### src/rtl/rx_comma_phase_ctrl.sv
// rx_comma_phase_ctrl
//
// Comma-based phase-lock controller for the 20b-to-10b RX unpacker (1G Ethernet).
// It scans each raw 20b transceiver word for K28.5 (either running disparity)
// in the upper and the lower 10b half. It picks the half that carries code-group
// alignment, drives the unpacker's align_event / prefer_upper_first controls,
// and tracks lock. Lock is dropped on misaligned commas or on comma starvation,
// and is re-acquired automatically.
//
// Ports:
//   clk                 in   1  RXUSRCLK2, single clock domain
//   rst                 in   1  synchronous, active-high reset
//   rwenb               in  20  raw transceiver word {upper[19:10], lower[9:0]}
//   rwenb_valid         in   1  rwenb carries a fresh word this cycle
//   align_event         out  1  one-cycle pulse on each lock acquisition
//   prefer_upper_first  out  1  1 = aligned comma sits in the upper half
//   locked              out  1  high while in SYNC
//   relock_cnt          out  8  saturating count of SYNC->LOS transitions
//
// Configuration macro:
//   RX_PHASE_STATS_EN   defined: relock_cnt counter is built.
//                       undefined: relock_cnt is tied to 8'd0.
//
// Handshake: a word is consumed on every rising edge where rwenb_valid is high.
// There is no backpressure. When rwenb_valid is low, all state and counters hold.
//
// Latency: state and counters update on the edge that accepts a word. The
// outputs are registered from that state one edge later.

module rx_comma_phase_ctrl #(
    parameter int          ACQ_COMMAS   = 3,
    parameter int          GOOD_COMMAS  = 4,
    parameter int          ERR_MAX      = 4,
    parameter int          COMMA_WINDOW = 64,
    parameter logic [9:0]  COMMA_NEG    = 10'h0FA,
    parameter logic [9:0]  COMMA_POS    = 10'h305
) (
    input  logic        clk,
    input  logic        rst,
    input  logic [19:0] rwenb,
    input  logic        rwenb_valid,
    output logic        align_event,
    output logic        prefer_upper_first,
    output logic        locked,
    output logic [7:0]  relock_cnt
);

    localparam logic [7:0]  ACQ_C  = 8'(ACQ_COMMAS);
    localparam logic [7:0]  GOOD_C = 8'(GOOD_COMMAS);
    localparam logic [7:0]  ERR_C  = 8'(ERR_MAX);
    localparam logic [15:0] WIN_C  = 16'(COMMA_WINDOW);

    typedef enum logic [1:0] {
        ST_LOS  = 2'd0,
        ST_ACQ  = 2'd1,
        ST_SYNC = 2'd2
    } state_t;

    state_t      state_q, state_d;
    logic        cand_q, cand_d;
    logic [7:0]  good_q, good_d;
    logic [7:0]  err_q, err_d;
    logic [15:0] win_q, win_d;
    logic        lock_pulse_q, lock_pulse_d;

    logic        hit_u, hit_l;
    logic        correct_comma, wrong_comma;
    logic [7:0]  good_inc, err_inc;
    logic [15:0] win_inc;

    assign hit_u = (rwenb[19:10] == COMMA_NEG) || (rwenb[19:10] == COMMA_POS);
    assign hit_l = (rwenb[9:0]   == COMMA_NEG) || (rwenb[9:0]   == COMMA_POS);

    // A word with commas in both halves counts as correct because the
    // candidate half hits. "Wrong" means only the opposite half hits.
    assign correct_comma = cand_q ? hit_u : hit_l;
    assign wrong_comma   = cand_q ? (hit_l && !hit_u) : (hit_u && !hit_l);

    assign good_inc = good_q + 8'd1;
    assign err_inc  = err_q + 8'd1;
    assign win_inc  = win_q + 16'd1;

    always_comb begin
        state_d      = state_q;
        cand_d       = cand_q;
        good_d       = good_q;
        err_d        = err_q;
        win_d        = win_q;
        lock_pulse_d = 1'b0;

        if (rwenb_valid) begin
            case (state_q)
                ST_LOS: begin
                    if (hit_u || hit_l) begin
                        // Upper wins when both halves carry a comma.
                        cand_d = hit_u;
                        err_d  = 8'd0;
                        win_d  = 16'd0;
                        if (ACQ_C == 8'd1) begin
                            state_d      = ST_SYNC;
                            good_d       = 8'd0;
                            lock_pulse_d = 1'b1;
                        end else begin
                            state_d = ST_ACQ;
                            good_d  = 8'd1;
                        end
                    end
                end

                ST_ACQ: begin
                    if (correct_comma) begin
                        win_d = 16'd0;
                        if (good_inc == ACQ_C) begin
                            state_d      = ST_SYNC;
                            good_d       = 8'd0;
                            err_d        = 8'd0;
                            lock_pulse_d = 1'b1;
                        end else begin
                            good_d = good_inc;
                        end
                    end else if (wrong_comma) begin
                        // Restart the acquisition on the half that just hit.
                        cand_d = !cand_q;
                        good_d = 8'd1;
                        win_d  = 16'd0;
                    end else if (win_inc == WIN_C) begin
                        state_d = ST_LOS;
                        good_d  = 8'd0;
                        err_d   = 8'd0;
                        win_d   = 16'd0;
                    end else begin
                        win_d = win_inc;
                    end
                end

                ST_SYNC: begin
                    if (correct_comma) begin
                        win_d = 16'd0;
                        if (good_inc == GOOD_C) begin
                            good_d = 8'd0;
                            err_d  = 8'd0;
                        end else begin
                            good_d = good_inc;
                        end
                    end else begin
                        // A wrong comma is also a word without a correct-half
                        // comma, so it advances the starvation window as well.
                        if ((wrong_comma && (err_inc == ERR_C)) || (win_inc == WIN_C)) begin
                            state_d = ST_LOS;
                            good_d  = 8'd0;
                            err_d   = 8'd0;
                            win_d   = 16'd0;
                        end else begin
                            win_d = win_inc;
                            if (wrong_comma) begin
                                err_d  = err_inc;
                                good_d = 8'd0;
                            end
                        end
                    end
                end

                default: begin
                    state_d = ST_LOS;
                    good_d  = 8'd0;
                    err_d   = 8'd0;
                    win_d   = 16'd0;
                end
            endcase
        end
    end

    always_ff @(posedge clk) begin
        if (rst) begin
            state_q            <= ST_LOS;
            cand_q             <= 1'b1;
            good_q             <= 8'd0;
            err_q              <= 8'd0;
            win_q              <= 16'd0;
            lock_pulse_q       <= 1'b0;
            align_event        <= 1'b0;
            prefer_upper_first <= 1'b1;
            locked             <= 1'b0;
        end else begin
            state_q      <= state_d;
            cand_q       <= cand_d;
            good_q       <= good_d;
            err_q        <= err_d;
            win_q        <= win_d;
            lock_pulse_q <= lock_pulse_d;
            align_event  <= lock_pulse_q;
            // cand_q cannot change while in SYNC, so it is still the locked
            // half one edge after the acquisition.
            if (lock_pulse_q) begin
                prefer_upper_first <= cand_q;
            end
            locked <= (state_q == ST_SYNC);
        end
    end

`ifdef RX_PHASE_STATS_EN
    logic       loss_q;
    logic [7:0] relock_q;

    always_ff @(posedge clk) begin
        if (rst) begin
            loss_q   <= 1'b0;
            relock_q <= 8'd0;
        end else begin
            loss_q <= (state_q == ST_SYNC) && (state_d == ST_LOS);
            if (loss_q && (relock_q != 8'hFF)) begin
                relock_q <= relock_q + 8'd1;
            end
        end
    end

    assign relock_cnt = relock_q;
`else
    assign relock_cnt = 8'd0;
`endif

endmodule

### config.mk
export PLATFORM = asap7
export DESIGN_NAME = rx_comma_phase_ctrl
export DESIGN_NICKNAME = d
export VERILOG_FILES = /design/src/rtl/rx_comma_phase_ctrl.sv
export SDC_FILE = /design/constraint.sdc
export NUM_CORES = 1
export LEC_CHECK = 0
export ABC_AREA = 1
export BUFFER_PORTS_ARGS = -buffer_cell BUFx4_ASAP7_75t_R
export CORE_ASPECT_RATIO = 1.5
export CORE_UTILIZATION = 45
export CORNER = BC
export DETAILED_ROUTE_END_ITERATION = 6
export PLACE_DENSITY = 0.78
export SYNTH_ARGS = -nofsm -noshare
export SYNTH_HDL_FRONTEND = slang
export SYNTH_SLANG_ARGS = --single-unit
export TNS_END_PERCENT = 5
### constraint.sdc
# times in ps, capacitances in fF
create_clock -name clk -period 275 [get_ports clk]
set_clock_uncertainty 15 [all_clocks]
set_input_delay 27.5 -clock clk [delete_from_list [all_inputs] [get_ports clk]]
set_output_delay 27.5 -clock clk [all_outputs]
set_load 2 [all_outputs]
==> results of run 1 <==
## cell usage in the layout, fill, tap and decap left out, types with 5 or more instances in the layout
master,n
BUFx3,63
AO21x1,39
AND2x2,14
AOI21x1,47
BUFx6f,10
INVx1,50
OR2x2,6
NOR2x2,10
OAI21x1,32
NAND3x1,18
TIELOx1,8
NOR3x1,9
BUFx4,30
XOR2x2,14
DFFHQNx2,5
NAND2x2,11
NAND2x1,60
DFFHQNx1,34
AND3x1,9
NOR2x1,59
## per-layer routing
metal / routed length [um] / part of all wire (%) / vias to the layer above
M1: - / - / 1656
M2: 341 / 33 / 2086
M3: 610 / 59 / 103
M4: 42 / 4.1 / 27
M5: 36 / 3.5 / 0
M6: 0 / 0 / 0
M7: 0 / 0 / -
## cell families after synthesis
group,count (synthesis),share of synthesized area (%)
compound gates,122,24.4
simple gates,207,41.4
flops,39,21.1
other cells,1,0.0811
buf+inv,75,7.89
xor+xnor,17,5.08
## power by group
group / total [uW] / switching [uW] / leakage [uW] / internal (uW)
clock network: 246 / 82.1 / 0.00152 / 164
logic: 49.1 / 28.8 / 0.0411 / 20.3
registers: 214 / 0.677 / 0.00658 / 213
## worst max-delay path: stages (launching register included)
cell,delay [ps]
DFFHQNx2,53
NOR2x2,20
NAND2x2,11
NOR2x2,16
NAND2x2,9
OAI21x1,11
NAND2x1,12
NAND2x2,13
NOR2x2,13
AOI21x1,13
BUFx3,18
AOI21x1,16
BUFx6f,20
AO21x1,16
AOI21x1,9
## cell usage after synthesis (all sizes together)
library cell | number | area (sq um)
NOR3 | 10 | 1.74
OR2 | 8 | 0.758
XNOR2 | 2 | 0.321
TIELO | 1 | 0.0437
NAND2 | 70 | 6.65
NOR2 | 69 | 6.50
DFFHQN | 39 | 11.4
BUF | 20 | 1.81
AOI211 | 2 | 0.350
AND2 | 14 | 1.22
AND3 | 10 | 0.991
INV | 55 | 2.45
NAND3 | 22 | 4.05
XOR2 | 15 | 2.42
AOI21 | 47 | 5.48
AO21 | 40 | 3.50
OA211 | 1 | 0.117
OAI21 | 32 | 3.73
AND4 | 4 | 0.423
## through the flow
stage	std cells	total power [uW]	hold WS [ps]	setup TNS [ps]
6_report	654	510	0.467	-127
3_3_place_gp	633	269	26.8	-120
5_1_grt	654	519	1.51	-373
4_1_cts	654	511	0.766	-74.9
2_1_floorplan	468	255	25.9	-1.54
3_5_place_dp	633	270	27.9	-212
## flip-flops by register name, indices dropped and copies added (netlist names)
signal / cells
locked: 1
lock_pulse_q: 1
win_q: 16
cand_q: 1
good_q: 8
state_q: 2
err_q: 8
align_event: 1
prefer_upper_first: 1
## final cells by class
type	instances	share of cell area (%)
inverters	55	3.74
multi-input cells	347	57.6
tie cells	8	0.523
flip-flops and latches	39	17.1
repair buffers	99	14.3
clock buffers	8	2.42
well taps	98	4.27
## worst max path at each step
stage,start,depth (start not counted),to
2_1_floorplan,win_q[6],13,good_q[7]
3_3_place_gp,win_q[0],13,win_q[13]
3_5_place_dp,win_q[0],13,win_q[13]
4_1_cts,win_q[0],13,err_q[6]
5_1_grt,win_q[5],13,state_q[1]
6_report,win_q[0],14,state_q[0]
## timing repair
item / CTS / global route
endpoints found under the hold margin: 6 / 0
gates resized for setup: 7 / 5
gates cloned: 1 / 0
endpoints found under the setup margin: 24 / 34
pin swaps: 26 / 19
setup buffers: 11 / 0
hold buffers: 1 / 0
==> results.json, run 1 <==
{
  "synth_area_sq_um": 53.9,
  "post-route-worst-setup-slack_ps": -8.83,
  "worstPathArrival_ps": 299,
  "path_clk_slew_ps": 20,
  "min-delay-start": "rst",
  "via_per_inst": 5.92,
  "design_area_sq_um": 67.0,
  "fin_crit_sh_pct": 103,
  "multi_input_area_sq_um": 38.6,
  "grt_pass1_wl_um": 1790,
  "cts_num_sinks": 39,
  "clk_latency_ps": 43,
  "final_layout_size_suffix_gt1_share_pct": 33.3,
  "post-place-ws_ps": -13.5,
  "overflow": 0,
  "cts_tree": "built",
  "ys_ff_latch": 39,
  "ff_latch_area_sq_um": 11.4,
  "fill_cells": 607,
  "hold_class": "input pin to flip-flop",
  "r2r-start": "win_q[0]",
  "p_per_area_nw_per_um2": 7610,
  "worstSetupPathType": "flip-flop to flip-flop",
  "die_h_um": 15.4,
  "drt_iter0_drc": 56,
  "placementRows": 49,
  "worst_pin_slew_ps": 84.8,
  "grt_pass1_vias": 4066,
  "fmax_mhz": 3520,
  "drc": 0,
  "via_count": 3872,
  "port_buffers": 25,
  "worst_setup_path_end_kind": "flip-flop",
  "ys_seq_area_share_pct": 21.1,
  "syn-instance-count": 461,
  "synth_cell_type_count": 31,
  "vdd_drop_max_v": 0.00334,
  "first_pass_iters": 4,
  "die_w_um": 10.9,
  "reg2regPathDepth": 14,
  "ios": 34,
  "dp_hpwl_um": 852,
  "slew_viol_final": 0,
  "min_path_cells": 2,
  "timing.reg2reg.setup_slack_ps": -9,
  "utilization_pct": 56.8,
  "n_antenna_cell": 0,
  "h-tree-depth": 2,
  "globalRouteTotalUtil_pct": 7.94,
  "crit_required_ps": 291,
  "avgRoutedWirePerCell_um": 1.57,
  "cts_root_buf": "BUFx4",
  "cts_buffer_depth": 2,
  "core_area_sq_um": 118,
  "worstHoldEndpoint": "err_q[6]",
  "busiest_layer": "M3",
  "m2_usage_pct": 14.2,
  "start_util_pct": 45.8,
  "final_nets": 578,
  "maxCapViolCount": 0,
  "dieArea_sq_um": 169,
  "worst-path-max-fanout": 6,
  "syn_area_per_cell_sq_um": 0.117,
  "synth_warnings": 1,
  "placed_area_sq_um": 63.5,
  "gp_congestion": 0.632,
  "setup_violations": 22,
  "syn2layout_area_growth_pct": 24.2,
  "status": "complete, but fails checks",
  "violations": "negative setup slack",
  "hold_violations": 0,
  "cp-start-kind": "flip-flop",
  "fin_crit_ps": 284,
  "postRouteAntennaNets": 0,
  "rsz0062_at_grt": "yes",
  "grt_util_m3_pct": 19.4,
  "grt_max_degree": 36,
  "routed_wl_um": 1030,
  "p_leak_uw": 0.0492,
  "cts_buffers": 5,
  "maxSlewHeadroom_pct": 73.5,
  "use_m4_pct": 1.46,
  "rr_endpoint": "state_q[0]"
}
(Power assumes the default switching activity.)
==> run 2: changes to the inputs <==
- GPL_ROUTABILITY_DRIVEN: default -> 0
- TNS_END_PERCENT: 5 -> default
==> run 2 against run 1 <==
The run still ends with negative setup slack unresolved. Clock power is 37% lower. Critical path depth down 1. First-iteration DRC count decreased by 16%. Total power down 18%. Sequential power is essentially flat. Setup slack lost 1.6 ps. Count of clock-buffer cells in the layout fell by 2. Worst hold slack better by 1.1 ps. Via count grew 2.9%. Critical endpoint is now err_q[7].
==> results.json, run 2 (synthesis results as in run 1) <==
{
  "overflow": 0,
  "core_area_sq_um": 118,
  "via_count": 3984,
  "path_clk_slew_ps": 19,
  "place_inst": 633,
  "post-route-worst-setup-slack_ps": -10.4,
  "worstPathArrival_ps": 301,
  "n_antenna_cell": 0,
  "post-place-ws_ps": -12.3,
  "status": "complete, but fails checks",
  "min_path_cells": 2,
  "largest_reg_flops": 16,
  "crit_required_ps": 290,
  "placementRows": 49,
  "maxCapViolCount": 0,
  "die_h_um": 15.4,
  "final_cell_mix": "BUFx3, NOR2x1, NAND2x1",
  "crit_top_cell": "NAND2x2",
  "setup_violations": 24,
  "cts_num_sinks": 39,
  "final_layout_size_suffix_gt1_share_pct": 34.4,
  "p_per_area_nw_per_um2": 6250,
  "avgRoutedWirePerCell_um": 1.56,
  "final_nets": 580,
  "globalRouteTotalUtil_pct": 7.51,
  "rr_endpoint": "err_q[7]",
  "timing.reg2reg.setup_slack_ps": -10,
  "cpPeakStageDelay_ps": 52,
  "top_regs": "win_q x16, err_q x8, good_q x8",
  "dp_hpwl_um": 823,
  "via_per_inst": 6.07,
  "p_leak_uw": 0.0491,
  "min-delay-start": "rst",
  "utilization_pct": 56.6,
  "holdWs_ps": 1.54,
  "r2r-start": "win_q[0]",
  "hold_class": "input pin to flip-flop",
  "routed_wl_um": 1020,
  "grt_pass1_vias": 3986,
  "fill_cells": 622,
  "reg2regPathDepth": 13,
  "path_cells": "NOR2x2, NAND3x2, NOR2x1, INVx1, NAND2x1, NAND2x2, NOR3x2, NAND2x2, NAND3x2, BUFx6f, NAND2x2, OAI21x1, AOI21x1",
  "worstHoldEndpoint": "err_q[5]",
  "grt_pass1_wl_um": 1700,
  "rsz0062_at_grt": "yes",
  "hold_violations": 0,
  "dieArea_sq_um": 169,
  "die_w_um": 10.9,
  "final_common_cell": "BUFx3",
  "clk_latency_ps": 44,
  "maxSlewHeadroom_pct": 72.3,
  "vdd_drop_max_v": 0.00307,
  "finalNonFillerCells": 656,
  "h-tree-depth": 2,
  "first_pass_iters": 3,
  "slowest_stage": "DFFHQNx2",
  "grt_max_degree": 36,
  "regMostFlops": "win_q",
  "setup_tns_ps": -140,
  "cts_buffer_depth": 2,
  "worstSetupPathType": "flip-flop to flip-flop",
  "fin_crit_ps": 285,
  "postRouteAntennaNets": 0,
  "port_buffers": 25,
  "worst_setup_path_end_kind": "flip-flop",
  "syn2layout_area_growth_pct": 23.6,
  "ff_latch_area_sq_um": 11.5,
  "drt_iter0_drc": 47,
  "start_util_pct": 45.8,
  "violations": "negative setup slack",
  "fin_crit_sh_pct": 104,
  "slew_viol_final": 0,
  "cp-start-kind": "flip-flop",
  "cts_root_buf": "BUFx4",
  "ios": 34,
  "fmax_mhz": 3500,
  "drc": 0,
  "worst_pin_slew_ps": 88.7,
  "worst-path-max-fanout": 8,
  "multi_input_area_sq_um": 38.8,
  "cts_buffers": 5,
  "cts_tree": "built"
}
## run 2: stage by stage
| stage | power (uW) | cell area, sq um |
|---|---|---|
| after floorplan | 255 | 54.4 |
| after global placement | 269 | 63.5 |
| after detailed placement | 270 | 63.5 |
| after CTS | 418 | 65.3 |
| after global routing | 427 | 66.7 |
| final | 417 | 66.7 |
## run 2: layout make-up
cell class,instances,area share (%)
tie,8,0.525
clock buffer,6,1.12
multi-input combinational,347,58.2
timing repair buffer,101,14.6
sequential,39,17.2
inverter,55,3.78
clock inverter,2,0.262
tap,98,4.29
## run 2: worst max-delay path: cells and delay by family, from the launching register on
family                 cells  cell delay (ps)
AO/OA/AOI/OAI              2               21
buffers and inverters      2               28
AND/OR/NAND/NOR            9              149
flip-flops                 1               52
## run 2: how the worst max path moves through the flow
stage,start,endpoint,slack [ps],depth (start not counted)
4_1_cts,win_q[5],err_q[3],-8,14
2_1_floorplan,win_q[0],good_q[7],-0.6,14
3_3_place_gp,win_q[3],win_q[13],-7,13
3_5_place_dp,win_q[0],win_q[14],-12,13
5_1_grt,win_q[5],err_q[7],-19,14
6_report,win_q[0],err_q[7],-10,13
## run 2: timing repair
item / 4_1_cts / 5_1_grt
pin swaps: 14 / 19
hold buffers: 1 / 0
endpoints found under the hold margin: 5 / 0
resized for setup: 4 / 15
setup buffers: 7 / 6
setup endpoints to repair: 24 / 32
gates cloned: 0 / 1
## run 2: metal layers
metal / wire length, um / GRT usage (%)
M7: 0 / 0
M6: 0 / 0
M5: 36 / 2.61
M4: 53 / 1.37
M3: 607 / 18.4
M2: 326 / 13.3
## run 2: power breakdown
part	leakage, uW	switching (uW)	internal, uW	total [uW]
sequential	0.00663	0.691	213	214
combinational	0.0417	28.8	19.6	48.4
clock	0.000739	81.2	73.1	154
total	0.0491	111	306	417
==> run 3: changes to the inputs <==
- CORE_MARGIN: default -> 2.5
- PLACE_DENSITY: 0.78 -> 0.76
- clock period: 275 -> 270 ps (I/O delays scaled with it)
==> run 3 against run 2 <==
The run still ends with negative setup slack unresolved. Non-clock buffer count rose by 8. Largest power group unchanged. Cell count rose by 0.76%. Fmax up 2.6%. Largest cell class unchanged. Final area increased by 0.66%.
==> results.json, run 3 (synthesis results as in run 1) <==
{
  "fill_cells": 624,
  "fin_crit_sh_pct": 103,
  "n_antenna_cell": 0,
  "hold_class": "input pin to flip-flop",
  "largest_reg_flops": 16,
  "utilization_pct": 58.5,
  "via_count": 3846,
  "maxSlewHeadroom_pct": 82.0,
  "hold_violations": 0,
  "globalRouteTotalUtil_pct": 5.02,
  "setup_violations": 20,
  "p_per_area_nw_per_um2": 6840,
  "cp-start-kind": "flip-flop",
  "cts_num_sinks": 39,
  "post-route-worst-setup-slack_ps": -8.21,
  "final_common_cell": "BUFx3",
  "worst_pin_slew_ps": 57.4,
  "multi_input_area_sq_um": 38.6,
  "final_layout_size_suffix_gt1_share_pct": 34.9,
  "cts_buffers": 5,
  "regMostFlops": "win_q",
  "cts_buffer_depth": 2,
  "h-tree-depth": 2,
  "dp_hpwl_um": 865,
  "cts_tree": "built",
  "violations": "negative setup slack",
  "vdd_drop_max_v": 0.00335,
  "crit_required_ps": 287,
  "first_pass_iters": 5,
  "syn2layout_area_growth_pct": 24.4,
  "worstPathArrival_ps": 295,
  "final_nets": 587,
  "p_leak_uw": 0.0491,
  "clk_latency_ps": 43,
  "worst_setup_path_end_kind": "flip-flop",
  "ios": 34,
  "routed_wl_um": 1030,
  "dieArea_sq_um": 257,
  "postRouteAntennaNets": 0,
  "grt_max_degree": 22,
  "slew_viol_final": 0,
  "core_area_sq_um": 115,
  "port_buffers": 25,
  "status": "complete, but fails checks",
  "worst-path-max-fanout": 8,
  "start_util_pct": 47.0,
  "grt_pass1_wl_um": 1740,
  "post-place-ws_ps": -13.2,
  "final_cell_mix": "BUFx3, NAND2x1, NOR2x1",
  "overflow": 0,
  "grt_pass1_vias": 3985,
  "path_clk_slew_ps": 19,
  "via_per_inst": 5.82,
  "maxCapViolCount": 0,
  "fmax_mhz": 3590,
  "die_w_um": 13.9,
  "placementRows": 48,
  "rsz0062_at_grt": "yes",
  "drt_iter0_drc": 32,
  "top_regs": "win_q x16, err_q x8, good_q x8",
  "avgRoutedWirePerCell_um": 1.56,
  "drc": 0,
  "holdWs_ps": 3.00,
  "worstSetupPathType": "flip-flop to flip-flop",
  "die_h_um": 18.4,
  "cts_root_buf": "BUFx4",
  "ff_latch_area_sq_um": 11.5,
  "fin_crit_ps": 278,
  "p_total_uw": 459
}
run 3: changes by cell type in the layout (fill, tap and decap cells not counted), sizes merged:
cell | before | now
INV | 57 | 55
BUF | 107 | 117
NAND2 | 71 | 70
run 3: cell type report:
class	instances	area share (%)
Multi-Input combinational cell	346	57.5
Tap cell	96	4.17
Timing Repair Buffer	109	15.3
Clock buffer	8	1.76
Inverter	55	3.74
Sequential cell	39	17.1
Tie cell	8	0.521
run 3: metal layers:
layer,global-route usage (%),wire [um],vias up
M7,0,0,-
M6,0,0,0
M5,1.51,22,0
M4,1.65,79,15
M3,12.1,593,97
M2,8.58,333,2062
M1,-,-,1672
run 3: metrics by stage:
stage	area (sq um)	setup TNS, ps	std cells
floorplan	54.5	-26.5	468
detailed placement	64.5	-222	641
CTS	66.5	-86.3	658
global route	67.1	-389	661
finish	67.1	-110	661
global placement	64.5	-129	641
run 3: path summary, 6_finish.rpt:
check	startpoint	end	slack [ps]	depth (start not counted)
worst max register to register	win_q[5]	err_q[5]	-8	14
worst max-delay path	win_q[5]	err_q[5]	-8	14
worst min-delay path	rst	err_q[7]	3	3
worst min register to register	prefer_upper_first	prefer_upper_first	29	2
run 3: power by group:
| group | switching (uW) | internal [uW] |
|---|---|---|
| sequential | 0.655 | 218 |
| clock | 79.5 | 111 |
| combinational | 29.4 | 20.9 |
| total | 110 | 350 |
run 3: worst max-delay path, cell delays in order (launching register included):
cell and delay, ps:
DFFHQNx1 47, NOR2x1 19, NAND2x1 15, NOR2x2 18, NAND2x2 13, OAI21x1 9
NAND2x1 17, NAND2x2 9, NOR2x2 12, AOI21x1 11, BUFx3 18, AOI21x1 16
BUFx6f 21, NAND3x1 10, AOI21x1 10
run 3: what timing repair did:
action,4_1_cts,5_1_grt
hold endpoints to repair,19,10
endpoints found under the setup margin,21,33
gates resized for setup,3,9
hold buffers,3,1
setup buffers,6,2
pin swaps,21,7
